### src/rtl/approx_mul_share_arbiter_if.sv
// Requester, multiplier-core and result-side signals of the shared multiplier arbiter.
// The slave modport is the arbiter; the master modport is the requesters, core and consumer together.
interface approx_mul_share_arbiter_if #(
  parameter int NREQ = 4,
  parameter int IDW  = 2
);
  logic [NREQ-1:0]   req_valid;
  logic [8*NREQ-1:0] req_x;
  logic [8*NREQ-1:0] req_y;
  logic [NREQ-1:0]   req_ready;
  logic [7:0]        mul_x;
  logic [7:0]        mul_y;
  logic [15:0]       mul_z;
  logic              res_valid;
  logic              res_ready;
  logic [15:0]       res_z;
  logic [IDW-1:0]    res_id;
  logic [15:0]       issue_cnt;

  modport master (
    output req_valid, req_x, req_y, mul_z, res_ready,
    input  req_ready, mul_x, mul_y, res_valid, res_z, res_id, issue_cnt
  );

  modport slave (
    input  req_valid, req_x, req_y, mul_z, res_ready,
    output req_ready, mul_x, mul_y, res_valid, res_z, res_id, issue_cnt
  );
endinterface

### src/rtl/approx_mul_share_arbiter.sv
// Round-robin share of one external 8x8 multiplier core: stage A registers operands, stage B the product.
// Accept-to-result latency 2 edges, 1 result/cycle; res_ready low stalls B, A absorbs one more then blocks.
module approx_mul_share_arbiter #(
  parameter int NREQ = 4,
  parameter int IDW  = 2
) (
  input logic clk,
  input logic rst,
  approx_mul_share_arbiter_if.slave bus
);
  logic           a_valid;
  logic [IDW-1:0] a_id;
  logic [IDW-1:0] ptr;
  logic           b_load;
  logic           a_adv;
  logic           gnt_found;
  logic [IDW-1:0] gnt_id;
  logic [IDW-1:0] cand;
  logic [7:0]     sel_x;
  logic [7:0]     sel_y;
  logic [NREQ-1:0] ready;
  logic           xfer;
  logic [IDW-1:0] ptr_nxt;
  int             idx;

  assign b_load = !bus.res_valid || bus.res_ready;
  assign a_adv  = !a_valid || b_load;

  // Scan ptr, ptr+1, ... wrapping at NREQ; first valid requester wins.
  always_comb begin
    gnt_found = 1'b0;
    gnt_id    = '0;
    cand      = '0;
    idx       = 0;
    for (int k = 0; k < NREQ; k++) begin
      idx = int'(ptr) + k;
      if (idx >= NREQ) idx = idx - NREQ;
      cand = IDW'(idx);
      if (!gnt_found && bus.req_valid[cand]) begin
        gnt_found = 1'b1;
        gnt_id    = cand;
      end
    end
  end

  always_comb begin
    sel_x = '0;
    sel_y = '0;
    ready = '0;
    for (int i = 0; i < NREQ; i++) begin
      if (gnt_id == IDW'(i)) begin
        sel_x    = bus.req_x[i*8 +: 8];
        sel_y    = bus.req_y[i*8 +: 8];
        ready[i] = !rst && a_adv && gnt_found;
      end
    end
  end

  assign bus.req_ready = ready;
  assign xfer          = |(bus.req_valid & ready);
  assign ptr_nxt       = (gnt_id == IDW'(NREQ - 1)) ? '0 : gnt_id + 1'b1;

  always_ff @(posedge clk) begin
    if (rst) begin
      a_valid       <= 1'b0;
      a_id          <= '0;
      ptr           <= '0;
      bus.mul_x     <= '0;
      bus.mul_y     <= '0;
      bus.res_valid <= 1'b0;
      bus.res_z     <= '0;
      bus.res_id    <= '0;
      bus.issue_cnt <= '0;
    end else begin
      if (b_load) begin
        bus.res_valid <= a_valid;
        // Only a live stage-A entry is allowed to sample the core output.
        if (a_valid) begin
          bus.res_z  <= bus.mul_z;
          bus.res_id <= a_id;
        end
      end
      if (a_adv) begin
        a_valid <= xfer;
        if (xfer) begin
          bus.mul_x     <= sel_x;
          bus.mul_y     <= sel_y;
          a_id          <= gnt_id;
          ptr           <= ptr_nxt;
          bus.issue_cnt <= bus.issue_cnt + 16'd1;
        end
      end
    end
  end
endmodule
### src/flat_wrapper.sv
// flat-port wrapper written by rule: the top's interface ports become plain ports
module approx_mul_share_arbiter_flat 
#(
  parameter int NREQ = 4,
  parameter int IDW  = 2
)
  (clk, rst, bus_req_valid, bus_req_x, bus_req_y, bus_mul_z, bus_res_ready, bus_req_ready, bus_mul_x, bus_mul_y, bus_res_valid, bus_res_z, bus_res_id, bus_issue_cnt);
  approx_mul_share_arbiter_if #(.NREQ(NREQ), .IDW(IDW)) bus_i ();
  input logic clk;
  input logic rst;
  input wire logic [$bits(bus_i.req_valid)-1:0] bus_req_valid;
  input wire logic [$bits(bus_i.req_x)-1:0] bus_req_x;
  input wire logic [$bits(bus_i.req_y)-1:0] bus_req_y;
  input wire logic [$bits(bus_i.mul_z)-1:0] bus_mul_z;
  input wire logic [$bits(bus_i.res_ready)-1:0] bus_res_ready;
  output wire logic [$bits(bus_i.req_ready)-1:0] bus_req_ready;
  output wire logic [$bits(bus_i.mul_x)-1:0] bus_mul_x;
  output wire logic [$bits(bus_i.mul_y)-1:0] bus_mul_y;
  output wire logic [$bits(bus_i.res_valid)-1:0] bus_res_valid;
  output wire logic [$bits(bus_i.res_z)-1:0] bus_res_z;
  output wire logic [$bits(bus_i.res_id)-1:0] bus_res_id;
  output wire logic [$bits(bus_i.issue_cnt)-1:0] bus_issue_cnt;
  assign bus_i.req_valid = bus_req_valid;
  assign bus_i.req_x = bus_req_x;
  assign bus_i.req_y = bus_req_y;
  assign bus_i.mul_z = bus_mul_z;
  assign bus_i.res_ready = bus_res_ready;
  assign bus_req_ready = bus_i.req_ready;
  assign bus_mul_x = bus_i.mul_x;
  assign bus_mul_y = bus_i.mul_y;
  assign bus_res_valid = bus_i.res_valid;
  assign bus_res_z = bus_i.res_z;
  assign bus_res_id = bus_i.res_id;
  assign bus_issue_cnt = bus_i.issue_cnt;
  approx_mul_share_arbiter #(.NREQ(NREQ), .IDW(IDW)) u_core (.clk(clk), .rst(rst), .bus(bus_i));
endmodule
### config.mk
export PLATFORM = asap7
export DESIGN_NAME = approx_mul_share_arbiter_flat
export DESIGN_NICKNAME = d
export VERILOG_FILES = /design/src/rtl/approx_mul_share_arbiter_if.sv /design/src/rtl/approx_mul_share_arbiter.sv /design/src/flat_wrapper.sv
export SDC_FILE = /design/constraint.sdc
export NUM_CORES = 1
export LEC_CHECK = 0
export ABC_AREA = 1
export BUFFER_PORTS_ARGS = -buffer_cell BUFx2_ASAP7_75t_R
export CORE_UTILIZATION = 25
export CORNER = WC
export DETAILED_ROUTE_END_ITERATION = 10
export GPL_TIMING_DRIVEN = 0
export SLEW_MARGIN = 30
export SYNTH_ARGS = -nofsm -noshare
export SYNTH_HDL_FRONTEND = slang
export SYNTH_SLANG_ARGS = --single-unit
### constraint.sdc
# times in ps, capacitances in fF
create_clock -name clk -period 1440 [get_ports clk]
set_input_delay 0 -clock clk [delete_from_list [all_inputs] [get_ports clk]]
set_output_delay 0 -clock clk [all_outputs]
set_load 0.5 [all_outputs]
==> impl_metrics.ini, run 1 <==
[layout]
layout.nets = 833
instances_no_fill = 861
antenna-diode-count = 0
area_delta_synth_final_pct = 34.3
post_route_cells_drive_above_1_share_pct = 48.6
final_cell_mix = BUFx2 (262), INVx1 (114), DFFHQNx1 (56)
final_common_cell = BUFx2
post-route-util_pct = 34.3
postLayoutCellArea_um2 = 82.0

[cts]
h-tree-depth = 2
numCtsBuffers = 5
clock-root-buffer = BUFx4
clockBufferDepth = 2
cts_resized = 0
cts_tree = built
clock-sinks = 56
clk-insertion-delay-late_ps = 90
postCtsSetupRepairBufs = 0
path_clk_slew_ps = 51

[logic_synthesis]
synth_area_leaders = DFFHQNx1 (27%), NOR3x1 (11%), INVx1 (8.2%), AOI21x1 (6.3%), OA21x2 (5.5%)
ys_seq_area_share_pct = 26.7
syn_area_um2 = 61.1
syn_nets = 597
synth_seq_cells = 56
yosysWarnings = 1
synth_comb_area_leader = simple AND/OR/NAND/NOR gates
netlist.area_leader.share_pct = 26.7
synthDistinctLibCells = 30
synthAdderAreaFrac_pct = 0
synthArstFlopShare_pct = 0
synth_top_area_cell = DFFHQNx1
yosys.area_share.simple_pct = 35.1
avgSynthCellArea_um2 = 0.120
synth_compound_area_share_pct = 19.5
netlist_instances = 510
synthXorXnorAreaFrac_pct = 1.07
synth_flop_cell = DFFHQNx1

[timing]
hold_violations = 0
report.final.slew_viol_count = 0
skew_ps = 6.91
max_freq_ghz = 1.51
worstMarginPinSlew_ps = 121
setup_violations = 0
tns_ps = 0
min_period_ps = 664
fin_crit_sh_pct = 46.1
relSlewSlack_pct = 62.1
rsz0062_at_grt = false

[floorplan]
ioPinCount = 142
die_w_um = 17.6
start_util_pct = 25.5
die-area_um2 = 311
rows = 57
die_h_um = 17.6
coreArea_um2 = 239

[worst_setup_path]
cp-end-kind = output pin
path_delay_family = buffers and inverters
crit_fanout = 10
r2r_cells = 13
cp.arrival_ps = 664
r2r_setup_slack_ps = 819
required_ps = 1440
crit_cells = 11
path_cells = BUFx12f > BUFx12f > OAI21x1 > NOR2x1 > NAND2x1 > AND2x2 > BUFx3 > INVx3 > BUFx2 > NOR2x1 > BUFx2
cpPeakStageDelay_ps = 100
startpoint_type = flip-flop
slowest_stage = DFFHQNx1
criticalPathCategory = reg2out
path_buf_inv = 6

[placed_design]
portBuffers = 141
dp_hpwl_um = 1200
dp_cells = 765
gp_congestion = 0.519
postPlaceCellArea_um2 = 74.7

[route]
ant_nets = 0
vias_per_cell = 5.56
drc_errors = 0
totalWireLength_um = 1500
wl_per_cell_um = 1.74
via_count = 4784
firstDrtPassIters = 2
drt_iter0_drc = 47

[run_status]
status = finished, final reports clean

[power_and_ir_drop]
total_power_w = 0.000330
power.density_nw_per_um2 = 4020
max-vdd-ir-drop_uv = 1490
p_seq_share_pct = 17.5
p_sw_share_pct = 45.9
p_int_w = 0.000177
power_frac_clock_pct = 6.3
leakage_nw = 942
p_sw_w = 0.000151
comb_power_share_pct = 76.2

[grt]
grt_start_max_net_pins = 19
grt_usage_pct = 6.01
grt_pass1_vias = 4888
grt_overflow = 0
grt_pass1_wl_um = 2360

[worst_hold_path]
min_path_cells = 6
hold_class = in2reg

[run]
drv_cap = 0
[path summary, 6_finish.rpt]
check                          start                       to
min reg2reg  u_core.bus.issue_cnt[6]  u_core.bus.issue_cnt[6]
min                    bus_req_y[11]      u_core.bus.mul_y[3]
max                    u_core.ptr[0]         bus_req_ready[2]
max reg2reg            u_core.ptr[0]      u_core.bus.mul_y[4]
[area by class of cell]
| type | count | area (um^2) |
|---|---|---|
| plain buffers | 48 | 5.41 |
| clock buffers | 6 | 0.714 |
| clock inverters | 2 | 0.219 |
| fillers | 1193 | 157 |
| inverters | 119 | 5.29 |
| multi-input cells | 287 | 34.0 |
| flip-flops and latches | 56 | 16.3 |
| well taps | 114 | 3.32 |
| repair buffers | 229 | 16.7 |
[tightest hold or removal path: stages]
cell and delay [ps]:
BUFx2 23, INVx1 13, NOR3x1 19, NOR3x1 24
AOI21x1 16, BUFx2 26
[cells by family after synthesis]
| logic type | count (synthesis) |
|---|---|
| compound gates | 108 |
| xor+xnor | 4 |
| buf+inv | 167 |
| flops | 56 |
| simple gates | 175 |
[stage by stage]
step,hold WS (ps),setup slack [ps]
after detailed placement,42.3,860
final,4.84,776
after floorplan,13.7,931
after global placement,41.5,860
after global routing,0.182,732
after CTS,0.106,763
[state kept, by name, indices dropped and copies added, names as in the netlist, 2 cells and up]
register              cells
u_core.ptr                2
u_core.bus.mul_y          8
u_core.bus.issue_cnt     16
u_core.bus.mul_x          8
u_core.a_id               2
u_core.bus.res_z         16
u_core.bus.res_id         2
[per-layer routing]
metal | routed length [um] | global-route usage, %
M2 | 605 | 13.3
M3 | 704 | 11.9
M4 | 136 | 2.68
M5 | 54 | 1.56
M6 | 0 | 0
M7 | 0 | 0
[power groups by stage]
stage	clock, W	sequential (W)	combinational [W]
final	0.0000207	0.0000576	0.000251
after global routing	0.0000225	0.0000583	0.000265
after CTS	0.0000217	0.0000577	0.000254
after detailed placement	0	0.0000594	0.000231
after global placement	0	0.0000593	0.000230
after floorplan	0	0.0000586	0.000195
[repair_timing]
item,4_1_cts,5_1_grt
hold buffers,84,4
hold endpoints to repair,17,4
endpoints found under the setup margin,0,0
[synthesized netlist by cell type (all sizes together), types with 9 or more instances]
cell type and count:
AND3 17, AO21 9, AOI21 33, BUF 48, DFFHQN 56, INV 119
NAND2 40, NAND3 12, NOR2 33, NOR3 51, OA21 33, OA211 18
OAI21 12, OR3 16
Note: power is estimated with default switching activity, not from simulation.
==> inputs of run 2 (changes only) <==
- clock period: 1440 -> 580 ps (I/O delays scaled with it)
==> run 2 against run 1 <==
  * The flow now finishes with violations (negative setup slack)
  * Worst hold slack worse by 2.5 ps
  * Clock power is 150% higher
  * Utilization is 2.9 points higher
  * Critical path depth is 3 higher
  * Combinational power grew to 2.7 times the previous value
  * Register-to-register slack worse by 820 ps
  * Largest power group unchanged
==> impl_metrics.ini, run 2 (synthesis results as in run 1) <==
[floorplan]
rows = 57
ioPinCount = 142
start_util_pct = 25.5
die_h_um = 17.6
coreArea_um2 = 239
die-area_um2 = 311
die_w_um = 17.6

[worst_setup_path]
cp-end-kind = output pin
cp.arrival_ps = 583
cpPeakStageDelay_ps = 90
slowest_stage = DFFHQNx1
criticalPathCategory = reg2out
path_cells = BUFx12 > BUFx12f > XNOR2x2 > OAI21x1 > NAND2x2 > INVx2 > NAND2x2 > NOR2x2 > INVx2 > OAI21x1 > BUFx12 > NAND2x2 > NOR2x1 > BUFx3
startpoint_type = flip-flop
crit_fanout = 5
required_ps = 580
path_common_cell = NAND2x2

[timing]
hold-worst-slack_ps = 2.33
skew_ps = 7.54
relSlewSlack_pct = 67.2
fin_crit_sh_pct = 101
worstMarginPinSlew_ps = 105
min_period_ps = 583
max_freq_ghz = 1.72
hold_violations = 0
rsz0062_at_grt = true
layout_setup_ws_ps = -2.91
setup_violations = 3
report.final.slew_viol_count = 0

[grt]
grt_pass1_vias = 5225
grt_overflow = 0
grt_usage_pct = 6.47
grt_start_max_net_pins = 19
grt_pass1_wl_um = 2530

[placed_design]
dp_hpwl_um = 1200
postPlaceCellArea_um2 = 74.7
gp_congestion = 0.519
portBuffers = 141
place_ws_ps = 0.104

[power_and_ir_drop]
total_power_w = 0.000866
power.density_nw_per_um2 = 9740
leakage_nw = 1050
max-vdd-ir-drop_uv = 4610

[route]
totalWireLength_um = 1630
firstDrtPassIters = 2
vias_per_cell = 5.55
ant_nets = 0
via_count = 5159
wl_per_cell_um = 1.75
drt_iter0_drc = 52
drc_errors = 0

[layout]
final_common_cell = BUFx2
reg.largest.list = u_core.bus.issue_cnt: 16 flops, u_core.bus.res_z: 16 flops
final_cell_mix = BUFx2 (313), INVx1 (113), DFFHQNx1 (56)
fillerInstances = 1135
postLayoutCellArea_um2 = 88.9
post_route_cells_drive_above_1_share_pct = 54.2
antenna-diode-count = 0
layout.nets = 901
area_delta_synth_final_pct = 45.6
multi_input_area_um2 = 34.8
regArea_um2 = 16.3
post-route-util_pct = 37.1

[cts]
clock-root-buffer = BUFx4
cts_tree = built
h-tree-depth = 2
clockBufferDepth = 2
clock-sinks = 56
numCtsBuffers = 5
clk-insertion-delay-late_ps = 91
path_clk_slew_ps = 52

[run_status]
status = complete, but fails checks
violations = negative setup slack

[worst_hold_path]
hold_class = in2reg

[run]
drv_cap = 0
[run 2: cell types whose count changed in the layout (fill, tap and decap cells not counted), sizes merged]
| cell | before | now |
|---|---|---|
| BUF | 283 | 351 |
[run 2: power by group]
part           switching [W]  internal [W]
Combinational       0.000351      0.000321
Sequential         0.0000110      0.000130
Clock              0.0000313     0.0000200
Total               0.000394      0.000471
[run 2: path summary, 6_finish.rpt]
path | start | endpoint | slack [ps] | cells after the start
max | u_core.ptr[0] | bus_req_ready[2] | -3 | 14
min | rst | u_core.bus.mul_x[4] | 2 | 4
max reg2reg | u_core.ptr[0] | u_core.bus.mul_x[3] | -1 | 16
min reg2reg | u_core.bus.issue_cnt[6] | u_core.bus.issue_cnt[6] | 91 | 1
[run 2: cell type report]
cell class                      instances  area share, %
Tap cell                              114           3.74
Buffer                                 46           6.04
Clock inverter                          2          0.246
Sequential cell                        56           18.4
Inverter                              119           6.02
Multi-Input combinational cell        287           39.1
Clock buffer                            6          0.804
Timing Repair Buffer                  299           25.7
[run 2: metrics by stage]
step / cells / setup TNS, ps
after floorplan: 510 / 0
after global placement: 765 / 0
after detailed placement: 765 / 0
after CTS: 910 / 0
after global routing: 929 / -302
final: 929 / -4.95
[run 2: timing repair]
item / in CTS / in global routing
endpoints found under the hold margin: 17 / 4
cloned: 0 / 0
setup buffers: 17 / 16
hold buffers: 121 / 4
endpoints found under the setup margin: 13 / 20
pin swaps: 10 / 21
gates resized for setup: 13 / 25
[run 2: routing by layer]
layer  up-vias  wire (um)  track usage, %
M1        2188          -               -
M2        2662        641            13.9
M3         231        800            13.4
M4          78        131            2.43
M5           0         54            1.68
M6           0          0               0
M7           -          0               0
[run 2: critical path: cells and delay by family, from the launching register on]
family	cells	cell delay, ps
buffers and inverters	6	188
and+or+nand+nor	5	117
DFF	1	90
AOI/OAI and AO/OA	2	46
xor gates and xnor gates	1	45
